--- src/rtl/oka_seq_mult.sv ---
// oka_seq_mult: time-multiplexed overlap-free Karatsuba multiplier over GF(2)[x].
// The operands are split into their even and odd coefficient halves. One shared
// H x H carry-less core computes ae*be, ao*bo and (ae^ao)*(be^bo) on three
// consecutive cycles. The three sub-products are then recombined by interleaving
// their bits, so no overlap adder is needed.
module oka_seq_mult #(
  parameter int N = 8
) (
  input  logic           clk,
  input  logic           rst,
  input  logic           in_valid,
  output logic           in_ready,
  input  logic [N-1:0]   a,
  input  logic [N-1:0]   b,
  output logic           out_valid,
  input  logic           out_ready,
  output logic [2*N-2:0] y
);

  localparam int H = (N + 1) / 2;
  localparam int W = 2 * H - 1;
  // For odd N the odd half carries only H-1 real coefficients, so ao*bo spans 2H-3 bits.
  localparam int P1W = (N % 2 == 1) ? 2 * H - 3 : W;

  localparam logic [2:0] IDLE = 3'd0;
  localparam logic [2:0] MUL0 = 3'd1;
  localparam logic [2:0] MUL1 = 3'd2;
  localparam logic [2:0] MUL2 = 3'd3;
  localparam logic [2:0] DONE = 3'd4;

  logic [2:0]     state_reg;
  logic [N-1:0]   a_reg;
  logic [N-1:0]   b_reg;
  logic [W-1:0]   p0_reg;
  logic [P1W-1:0] p1_reg;
  logic [2*N-2:0] y_reg;

  logic [H-1:0]   ae;
  logic [H-1:0]   ao;
  logic [H-1:0]   be;
  logic [H-1:0]   bo;
  logic [H-1:0]   op_x;
  logic [H-1:0]   op_y;
  logic [W-1:0]   core_prod;
  logic [2*N-2:0] y_next;
  logic           accept;

  genvar gi;

  // Even/odd coefficient split; the odd half is zero-padded when N is odd.
  for (gi = 0; gi < H; gi++) begin : g_split
    assign ae[gi] = a_reg[2*gi];
    assign be[gi] = b_reg[2*gi];
    if (2 * gi + 1 < N) begin : g_odd
      assign ao[gi] = a_reg[2*gi+1];
      assign bo[gi] = b_reg[2*gi+1];
    end else begin : g_pad
      assign ao[gi] = 1'b0;
      assign bo[gi] = 1'b0;
    end
  end

  assign in_ready  = (state_reg == IDLE) | ((state_reg == DONE) & out_ready);
  assign accept    = in_valid & in_ready;
  assign out_valid = (state_reg == DONE);
  assign y         = y_reg;

  // Route the sub-product operands of the current phase into the shared core.
  always_comb begin
    op_x = ae ^ ao;
    op_y = be ^ bo;
    case (state_reg)
      MUL0: begin
        op_x = ae;
        op_y = be;
      end
      MUL1: begin
        op_x = ao;
        op_y = bo;
      end
      default: ;
    endcase
  end

  // Shared carry-less schoolbook core: XOR of shifted partial rows.
  always_comb begin
    core_prod = '0;
    for (int i = 0; i < H; i++) begin
      core_prod = core_prod ^ ((W'(op_y) << i) & {W{op_x[i]}});
    end
  end

  // Overlap-free recombination. Even result bits come from P0 and P1 shifted by one
  // coefficient, odd result bits from the middle term M = P2^P0^P1 (P2 is the live
  // core output during MUL2). Terms that fall outside a sub-product are zero.
  for (gi = 0; gi < 2 * N - 1; gi++) begin : g_comb
    localparam int K = gi / 2;
    if (gi % 2 == 0) begin : g_even
      logic e_p0;
      logic e_p1;
      if (K <= W - 1) begin : g_p0
        assign e_p0 = p0_reg[K];
      end else begin : g_p0_zero
        assign e_p0 = 1'b0;
      end
      if ((K >= 1) && (K - 1 < P1W)) begin : g_p1
        assign e_p1 = p1_reg[K-1];
      end else begin : g_p1_zero
        assign e_p1 = 1'b0;
      end
      assign y_next[gi] = e_p0 ^ e_p1;
    end else begin : g_mid
      logic m_p1;
      if (K < P1W) begin : g_p1
        assign m_p1 = p1_reg[K];
      end else begin : g_p1_zero
        assign m_p1 = 1'b0;
      end
      assign y_next[gi] = core_prod[K] ^ p0_reg[K] ^ m_p1;
    end
  end

  // Sequencer: capture, three core passes, then hold the product until it is taken.
  always_ff @(posedge clk) begin
    if (rst) begin
      state_reg <= IDLE;
      a_reg     <= '0;
      b_reg     <= '0;
      p0_reg    <= '0;
      p1_reg    <= '0;
      y_reg     <= '0;
    end else begin
      case (state_reg)
        IDLE: begin
          if (accept) begin
            a_reg     <= a;
            b_reg     <= b;
            state_reg <= MUL0;
          end
        end
        MUL0: begin
          p0_reg    <= core_prod;
          state_reg <= MUL1;
        end
        MUL1: begin
          p1_reg    <= core_prod[P1W-1:0];
          state_reg <= MUL2;
        end
        MUL2: begin
          y_reg     <= y_next;
          state_reg <= DONE;
        end
        DONE: begin
          if (accept) begin
            a_reg     <= a;
            b_reg     <= b;
            state_reg <= MUL0;
          end else if (out_ready) begin
            state_reg <= IDLE;
          end
        end
        default: state_reg <= IDLE;
      endcase
    end
  end

endmodule

--- config.mk ---
export PLATFORM = asap7
export DESIGN_NAME = oka_seq_mult
export DESIGN_NICKNAME = d
export VERILOG_FILES = /design/src/rtl/oka_seq_mult.sv
export SDC_FILE = /design/constraint.sdc
export NUM_CORES = 1
export LEC_CHECK = 0
export BUFFER_PORTS_ARGS = -buffer_cell BUFx4_ASAP7_75t_R
export CAP_MARGIN = 20
export CORE_MARGIN = 1
export CORE_UTILIZATION = 55
export CORNER = BC
export DETAILED_ROUTE_END_ITERATION = 12
export GPL_ROUTABILITY_DRIVEN = 0
export GPL_TIMING_DRIVEN = 0
export PLACE_DENSITY = 0.87
export SLEW_MARGIN = 20
export SYNTH_ARGS = -nofsm -noshare
export SYNTH_HDL_FRONTEND = slang
export SYNTH_SLANG_ARGS = --single-unit
--- constraint.sdc ---
# times in ps, capacitances in fF
create_clock -name clk -period 360 [get_ports clk]
set_input_delay 90 -clock clk [delete_from_list [all_inputs] [get_ports clk]]
set_output_delay 90 -clock clk [all_outputs]
set_load 2 [all_outputs]
==> impl_metrics.env, run 1 <==
export IMPL_grt_pass1_wl_mm=1.11
export IMPL_grtUsageTotal_pct=7.70
export IMPL_utilization_pct=65.3
export IMPL_critPathLaunchType="register"
export IMPL_io_buffers=36
export IMPL_wl_m2_um=249
export IMPL_start_util_pct=56.6
export IMPL_worstMarginPinSlew_ps=43.1
export IMPL_nFillCells=372
export IMPL_p_leak_nw=30.1
export IMPL_ys_seq_elements=48
export IMPL_endpoint_kind="primary output"
export IMPL_cpLargestDelayFamily="buffers and inverters"
export IMPL_synthCells=295
export IMPL_final_cell_mix="DFFHQNx1, NAND2x1, OA211x2"
export IMPL_total_power_w=0.000523
export IMPL_die_w_um=10.6
export IMPL_synth_area_um2=40.4
export IMPL_cts_tree="built"
export IMPL_clock_sinks=48
export IMPL_cts_made_buffers=5
export IMPL_yosys_top_cells_area="DFFHQNx1, OA211x2, NAND2x1, XNOR2x2, NOR3x2"
export IMPL_cts_setup_buffers=0
export IMPL_m4_length_um=62
export IMPL_core_um2=71.4
export IMPL_grt_max_degree=15
export IMPL_die_area_um2=112
export IMPL_antenna_cells=0
export IMPL_max_freq_mhz=3540
export IMPL_rsz0062_at_grt="false"
export IMPL_wl_per_cell_um=1.67
export IMPL_stdcell_area_um2=46.6
export IMPL_vias_per_cell=6.71
export IMPL_dr_wl_m3_um=344
export IMPL_hold_buffers=0
export IMPL_power_density_nw_per_um2=11200
export IMPL_largest_reg_flops=15
export IMPL_dpl_cell_area_um2=45.9
export IMPL_synth_top_area_share_pct=34.6
export IMPL_via_count=2691
export IMPL_ant_nets=0
export IMPL_io_pins=37
export IMPL_cp_cell_sequence="BUFx6f -> BUFx2 -> OA211x2 -> BUFx2 -> BUFx4"
export IMPL_clk_path_buf_depth=2
export IMPL_required_ps=270
export IMPL_critPathArrivalTime_ps=192
export IMPL_critical_path_max_fanout=10
export IMPL_setup_tns_ps=0
export IMPL_remaining_drc_errors=0
export IMPL_clk_latency_ps=42
export IMPL_pre_cts_slack_ps=100
export IMPL_max_slew_margin_pct=86.5
export IMPL_maxSlewViolCount=0
export IMPL_nNetsFinal=358
export IMPL_overflow=0
export IMPL_syn_avg_cell_area_um2=0.137
export IMPL_path_clk_slew_ps=33
export IMPL_layout_commonest_cell="DFFHQNx1"
export IMPL_die_h_um=10.6
export IMPL_fin_crit_ps=282
export IMPL_setup_violations_final=0
export IMPL_fin_ws_ps=77.8
export IMPL_slowest_stage="DFFHQNx1"
export IMPL_crit_buf_inv=4
export IMPL_syn_num_nets=315
export IMPL_ys_warn_count=1
export IMPL_synth_distinct_cells=26
export IMPL_fin_crit_sh_pct=78.4
export IMPL_grt_pass1_vias=2510
export IMPL_place_hpwl_um=528
export IMPL_cts_resized=0
export IMPL_area_growth_pct=15.4
export IMPL_synth_top_area_cell="DFFHQNx1"
export IMPL_ir_drop_uv=3040
export IMPL_rows=31
export IMPL_yosysSeqAreaShare_pct=34.6
export IMPL_cts_max_level=2
export IMPL_status="completed"
export IMPL_hold_class="reg -> reg"
export IMPL_max_stage_delay_ps=42
export IMPL_skew_ps=4.61
export IMPL_cpMostUsedCell="BUFx2"
export IMPL_first_pass_iters=4
export IMPL_first_iter_violations=52
export IMPL_finalWirelength_um=668
export IMPL_critPathKind="reg -> out"
export IMPL_drive_above_1_share_pct=43.4
export IMPL_hold_violations=0
export IMPL_cap_violations=0
export IMPL_cts_root_buf="BUFx2"
==> report_power, final <==
group          internal (W)  total, W  switching [W]
logic             0.0000924  0.000170      0.0000775
clock network     0.0000431  0.000108      0.0000651
registers          0.000223  0.000244      0.0000211
==> path summary, 6_finish.rpt <==
check,cells past startpoint,startpoint,endpoint,slack [ps]
setup / recovery,5,state_reg[0]$_SDFFE_PP0P_,in_ready,78
hold / removal,1,p0_reg[0]$_SDFFE_PP0P_,p0_reg[0]$_SDFFE_PP0P_,47
setup reg to reg,10,state_reg[0]$_SDFFE_PP0P_,y[7]$_SDFFE_PP0P_,98
hold reg to reg,1,p0_reg[0]$_SDFFE_PP0P_,p0_reg[0]$_SDFFE_PP0P_,47
==> final cells by class <==
class | instances | area (um^2) | area share [%]
flip-flops and latches | 48 | 14.0 | 30.0
clock buffers | 7 | 0.671 | 1.44
clock inverters | 1 | 0.0729 | 0.156
multi-input cells | 197 | 23.2 | 49.7
inverters | 27 | 1.20 | 2.56
plain buffers | 23 | 2.01 | 4.32
well taps | 62 | 1.81 | 3.88
repair buffers | 36 | 3.67 | 7.88
==> synthesized netlist by cell type, drive strengths merged <==
cell type / number
AOI211: 6
AO221: 8
OR3: 10
OR4: 10
NOR2: 9
AOI21: 1
INV: 27
OA21: 2
DFFHQN: 48
BUF: 23
AND4: 10
OR2: 1
AND2: 12
AND3: 9
NAND2: 42
NOR3: 8
AO21: 3
OA211: 39
XOR2: 7
XNOR2: 20
==> per-stage QoR <==
step	hold slack, ps	instances
3_5_place_dp	46.0	393
2_1_floorplan	44.2	295
5_1_grt	49.8	401
6_report	47.3	401
4_1_cts	47.7	401
3_3_place_gp	45.4	393
==> kinds of logic after synthesis <==
kind of cell | count (synthesis) | synth area share, %
flip-flops | 48 | 34.6
AND/OR/NAND/NOR | 111 | 28.2
AO/OA/AOI/OAI | 59 | 18.2
buffers and inverters | 50 | 7.94
XOR/XNOR | 27 | 11.0
==> layer usage <==
metal  global-route usage [%]  vias to the layer above  part of all wire [%]
M1                          -                     1088                     -
M7                          0                        -                     0
M2                       16.1                     1435                    37
M3                       16.7                      148                    51
M6                          0                        0                     0
M5                       1.71                        0                   1.8
M4                       2.67                       20                   9.3
Note: power is estimated with default switching activity, not from simulation.
==> run 2, diff against run 1 <==
Settings changed: ABC_AREA set to 1, CORE_UTILIZATION 55 to 52.
Clock period 360 ps to 240 ps, I/O delays scaled along.
==> run 2 against run 1 <==
  * Hold slack got worse by 10 ps
  * Synthesized cell count fell by 3.7%
  * Sequential power rose by 58%
  * Wire length fell by 18%
  * Clock-buffer cell count rose by 1
==> impl_metrics.env, run 2 <==
export IMPL_setup_tns_ps=0
export IMPL_syn_num_nets=304
export IMPL_yosys_top_cells_area="DFFHQNx1, NAND2x1, XOR2x2, AOI21x1, OA211x2"
export IMPL_endpoint_kind="primary output"
export IMPL_critPathLaunchType="register"
export IMPL_status="completed"
export IMPL_wl_per_cell_um=1.41
export IMPL_p_leak_nw=27.7
export IMPL_core_um2=70.5
export IMPL_overflow=0
export IMPL_remaining_drc_errors=0
export IMPL_hold_violations=0
export IMPL_first_pass_iters=3
export IMPL_hold_buffers=0
export IMPL_cap_violations=0
export IMPL_area_growth_pct=16.5
export IMPL_power_density_nw_per_um2=20600
export IMPL_fin_crit_ps=233
export IMPL_clock_sinks=48
export IMPL_reg2regPathDepth=9
export IMPL_post_place_cells=382
export IMPL_synth_area_um2=37.2
export IMPL_final_cells=390
export IMPL_rr_endpoint="y[9]$_SDFFE_PP0P_"
export IMPL_clk_path_buf_depth=2
export IMPL_critical_path_max_fanout=3
export IMPL_ys_top_cells_by_count="DFFHQNx1, INVx1, NAND2x1, AOI21x1, OA211x2"
export IMPL_critPathKind="reg -> out"
export IMPL_rsz0062_at_grt="false"
export IMPL_synth_ff_type="DFFHQNx1"
export IMPL_die_area_um2=109
export IMPL_fin_crit_sh_pct=97.2
export IMPL_critPathArrivalTime_ps=173
export IMPL_antenna_cells=0
export IMPL_final_cell_mix="DFFHQNx1, INVx1, NAND2x1"
export IMPL_synthSimpleGateAreaFrac_pct=12.5
export IMPL_synth_distinct_cells=21
export IMPL_synthCells=284
export IMPL_startpoint="state_reg[2]$_SDFFE_PP0P_"
export IMPL_grt_pass1_wl_um=952
export IMPL_place_hpwl_um=445
export IMPL_r2r_start="state_reg[0]$_SDFFE_PP0P_"
export IMPL_grtUsageTotal_pct=6.55
export IMPL_nNetsFinal=347
export IMPL_vias_per_cell=5.96
export IMPL_synth_comb_area_leader="compound AO/OA/AOI/OAI gates"
export IMPL_hold_class="reg -> reg"
export IMPL_start_util_pct=52.8
export IMPL_synth_top_area_share_pct=37.6
export IMPL_synth_xor_area_share_pct=14.9
export IMPL_ys_seq_elements=48
export IMPL_cts_root_buf="BUFx2"
export IMPL_rows=31
export IMPL_grt_pass1_vias=2273
export IMPL_synthArstFlopShare_pct=0
export IMPL_largest_reg_flops=15
export IMPL_synth_most_common_cell="DFFHQNx1"
export IMPL_cts_made_buffers=5
export IMPL_holdWs_ps=36.8
export IMPL_ant_nets=0
export IMPL_path_clk_slew_ps=30
export IMPL_via_count=2323
export IMPL_worstMarginPinSlew_ps=75.7
export IMPL_syn_avg_cell_area_um2=0.131
export IMPL_required_ps=180
export IMPL_max_freq_mhz=4290
export IMPL_grt_max_degree=14
export IMPL_maxSlewViolCount=0
export IMPL_endpoint="in_ready"
export IMPL_ir_drop_uv=4490
export IMPL_cts_max_level=2
export IMPL_max_slew_margin_pct=76.4
export IMPL_io_pins=37
export IMPL_synth_fa_ha_area_share_pct=0
export IMPL_r2r_slack_ps=12
export IMPL_setup_violations_final=0
export IMPL_finalWirelength_um=548
export IMPL_layout_commonest_cell="DFFHQNx1"
export IMPL_skew_ps=3.66
export IMPL_drive_above_1_share_pct=38.4
export IMPL_ys_warn_count=1
export IMPL_synth_compound_area_share_pct=26.6
export IMPL_clk_latency_ps=41
export IMPL_yosysSeqAreaShare_pct=37.6
export IMPL_cts_tree="built"
export IMPL_utilization_pct=61.5
export IMPL_synth_top_area_cell="DFFHQNx1"
export IMPL_die_h_um=10.5
export IMPL_io_buffers=36
export IMPL_first_iter_violations=49
export IMPL_die_w_um=10.5
==> run 2: final cells by class <==
class / instances / area [um^2]
Sequential cell: 48 / 14.0
Multi-Input combinational cell: 177 / 20.1
Fill cell: 383 / 27.2
Timing Repair Buffer: 36 / 3.67
Tap cell: 62 / 1.81
Buffer: 12 / 0.991
Inverter: 47 / 2.13
Clock buffer: 8 / 0.627
==> run 2: cells by family after synthesis <==
| kind of cell | Yosys count |
|---|---|
| xor gates and xnor gates | 34 |
| AOI/OAI and AO/OA | 91 |
| and+or+nand+nor | 52 |
| buffers and inverters | 59 |
| DFF | 48 |
==> run 2: power by group <==
part | leakage [nW] | internal (W) | switching [W]
logic | 19.5 | 0.000180 | 0.000186
clock network | 0.391 | 0.0000489 | 0.0000917
registers | 7.86 | 0.000357 | 0.0000288
==> run 2: worst min-delay path by stage <==
stage	cells past startpoint	start	to
final	1	y[14]$_SDFFE_PP0P_	y[14]$_SDFFE_PP0P_
after global routing	1	y[14]$_SDFFE_PP0P_	y[14]$_SDFFE_PP0P_
after CTS	1	y[14]$_SDFFE_PP0P_	y[14]$_SDFFE_PP0P_
after detailed placement	1	y[14]$_SDFFE_PP0P_	y[14]$_SDFFE_PP0P_
after global placement	1	y[14]$_SDFFE_PP0P_	y[14]$_SDFFE_PP0P_
after floorplan	1	y[0]$_SDFFE_PP0P_	y[0]$_SDFFE_PP0P_
==> run 2: critical path, stage by stage, from the launching register on <==
cell and delay (ps):
DFFHQNx2 54, INVx1 17, NAND2x1 17, AND3x1 24, BUFx4 21
==> run 2: per-stage QoR <==
step,cell area [um^2],power (W),setup WS [ps]
floorplan,37.2,0.000714,23.3
global placement,42.7,0.000761,14.1
detailed placement,42.7,0.000765,11.0
CTS,43.3,0.000896,0.395
global route,43.3,0.000919,1.34
finish,43.3,0.000892,6.68
==> run 2: what timing repair did <==
action,CTS,global route
endpoints found under the hold margin,0,0
endpoints found under the setup margin,0,1
resized for setup,0,1
setup buffers,0,0
==> run 2: layer usage <==
| layer | share of wire (%) | global-route usage, % | routed length [um] | vias up |
|---|---|---|---|---|
| M1 | - | - | - | 987 |
| M2 | 39 | 13.4 | 214 | 1234 |
| M3 | 51 | 14.0 | 279 | 81 |
| M4 | 7.1 | 2.28 | 39 | 21 |
| M5 | 2.7 | 1.99 | 15 | 0 |
| M6 | 0 | 0 | 0 | 0 |
| M7 | 0 | 0 | 0 | - |
==> run 3, diff against run 2 <==
Settings changed: CORE_ASPECT_RATIO set to 0.6, CORE_UTILIZATION 52 to 55, PLACE_DENSITY 0.87 to 0.88.
Clock period 240 ps to 289 ps, I/O delays scaled along.
==> run 3 against run 2 <==
  * First-iteration DRC count decreased by 57%
  * Power fell by 5.7%
  * Register-to-register slack gained 44 ps
  * Hold slack gained 0.39 ps
  * Die area fell by 3.4%
  * Clock-buffer cell count did not move
==> impl_metrics.env, run 3 (synthesized netlist as in run 2, its figures left out) <==
export IMPL_m4_length_um=60
export IMPL_power_density_nw_per_um2=19300
export IMPL_r2r_slack_ps=56
export IMPL_clk_latency_ps=43
export IMPL_critPathArrivalTime_ps=180
export IMPL_cts_tree="built"
export IMPL_max_freq_mhz=3960
export IMPL_die_w_um=12.6
export IMPL_critical_path_max_fanout=3
export IMPL_hold_buffers=0
export IMPL_vias_per_cell=6.51
export IMPL_fin_crit_ps=253
export IMPL_first_iter_violations=21
export IMPL_cts_setup_buffers=0
export IMPL_max_stage_delay_ps=56
export IMPL_drive_above_1_share_pct=38.1
export IMPL_fin_crit_sh_pct=87.4
export IMPL_maxSlewViolCount=0
export IMPL_rows=23
export IMPL_worstMarginPinSlew_ps=77.2
export IMPL_clock_sinks=48
export IMPL_status="completed"
export IMPL_hold_violations=0
export IMPL_place_hpwl_um=511
export IMPL_remaining_drc_errors=0
export IMPL_cts_root_buf="BUFx2"
export IMPL_skew_ps=4.25
export IMPL_required_ps=217
export IMPL_setup_violations_final=0
export IMPL_overflow=0
export IMPL_io_pins=37
export IMPL_ir_drop_uv=9620
export IMPL_max_slew_margin_pct=75.9
export IMPL_p_leak_nw=28.5
export IMPL_core_um2=65.7
export IMPL_hold_class="reg -> reg"
export IMPL_highest_layer="M5"
export IMPL_crit_buf_inv=2
export IMPL_grt_max_degree=16
export IMPL_largest_reg_flops=15
export IMPL_cap_violations=0
export IMPL_area_growth_pct=17.1
export IMPL_layout_commonest_cell="DFFHQNx1"
export IMPL_fin_ws_ps=36.3
export IMPL_nNetsFinal=347
export IMPL_critPathKind="reg -> out"
export IMPL_finalWirelength_um=645
export IMPL_antenna_cells=0
export IMPL_first_pass_iters=3
export IMPL_cts_max_level=2
export IMPL_grtUsageTotal_pct=7.94
export IMPL_final_cell_mix="DFFHQNx1, INVx1, NAND2x1"
export IMPL_cts_resized=0
export IMPL_die_area_um2=106
export IMPL_cp_cell_sequence="INVx1 -> NAND2x1 -> AND3x1 -> BUFx4"
export IMPL_setup_tns_ps=0
export IMPL_grt_pass1_vias=2344
export IMPL_grt_pass1_wl_mm=1.06
export IMPL_slowest_stage="DFFHQNx1"
export IMPL_total_power_w=0.000841
export IMPL_dr_wl_m3_um=279
export IMPL_die_h_um=8.37
export IMPL_via_count=2434
export IMPL_cts_made_buffers=5
export IMPL_wl_m2_um=286
export IMPL_pre_cts_slack_ps=56.5
export IMPL_io_buffers=36
export IMPL_start_util_pct=56.6
export IMPL_ant_nets=0
export IMPL_endpoint_kind="primary output"
export IMPL_cpLargestDelayFamily="flip-flops"
export IMPL_path_clk_slew_ps=34
export IMPL_wl_per_cell_um=1.72
export IMPL_clk_path_buf_depth=2
export IMPL_critPathLaunchType="register"
export IMPL_rsz0062_at_grt="false"
==> run 3: cell count changes in the layout (fill, tap and decap cells not counted) <==
| cell | change |
|---|---|
| DFFHQNx2 | -1 |
| BUFx2 | -2 |
| BUFx24 | +2 |
| DFFHQNx1 | +1 |
==> run 3: final timing paths <==
kind	cells after the start	end	startpoint
setup / recovery	4	in_ready	state_reg[2]$_SDFFE_PP0P_
hold reg to reg	1	y[14]$_SDFFE_PP0P_	y[14]$_SDFFE_PP0P_
setup reg to reg	10	y[7]$_SDFFE_PP0P_	state_reg[0]$_SDFFE_PP0P_
hold / removal	1	y[14]$_SDFFE_PP0P_	y[14]$_SDFFE_PP0P_
==> run 3: where the power goes <==
part | leakage, nW | internal (W) | switching (W) | total [W]
sequential | 7.82 | 0.000297 | 0.0000246 | 0.000321
clock | 1.22 | 0.000124 | 0.0000869 | 0.000211
combinational | 19.5 | 0.000149 | 0.000159 | 0.000309
==> run 3: area by class of cell <==
cell class | count | area [um^2]
tap | 46 | 1.34
inverter | 47 | 2.13
timing repair buffer | 36 | 3.67
fill | 347 | 22.1
multi-input combinational | 177 | 20.1
clock buffer | 8 | 1.36
sequential | 48 | 14.0
buffer | 12 | 0.991
==> run 3: layer usage <==
layer,global-route usage (%),vias to the layer above
M6,0,0
M1,-,986
M5,1.93,0
M3,14.3,133
M2,19.9,1292
M7,0,-
M4,2.60,23
==> run 3: metrics by stage <==
stage,std cells,utilization [%],cell area (um^2),hold slack (ps)
floorplan,284,-,37.2,35.1
global placement,366,64.2,42.2,36.1
detailed placement,366,64.2,42.2,36.2
CTS,374,66.3,43.6,37.4
global route,374,66.3,43.6,38.6
finish,374,66.3,43.6,37.2
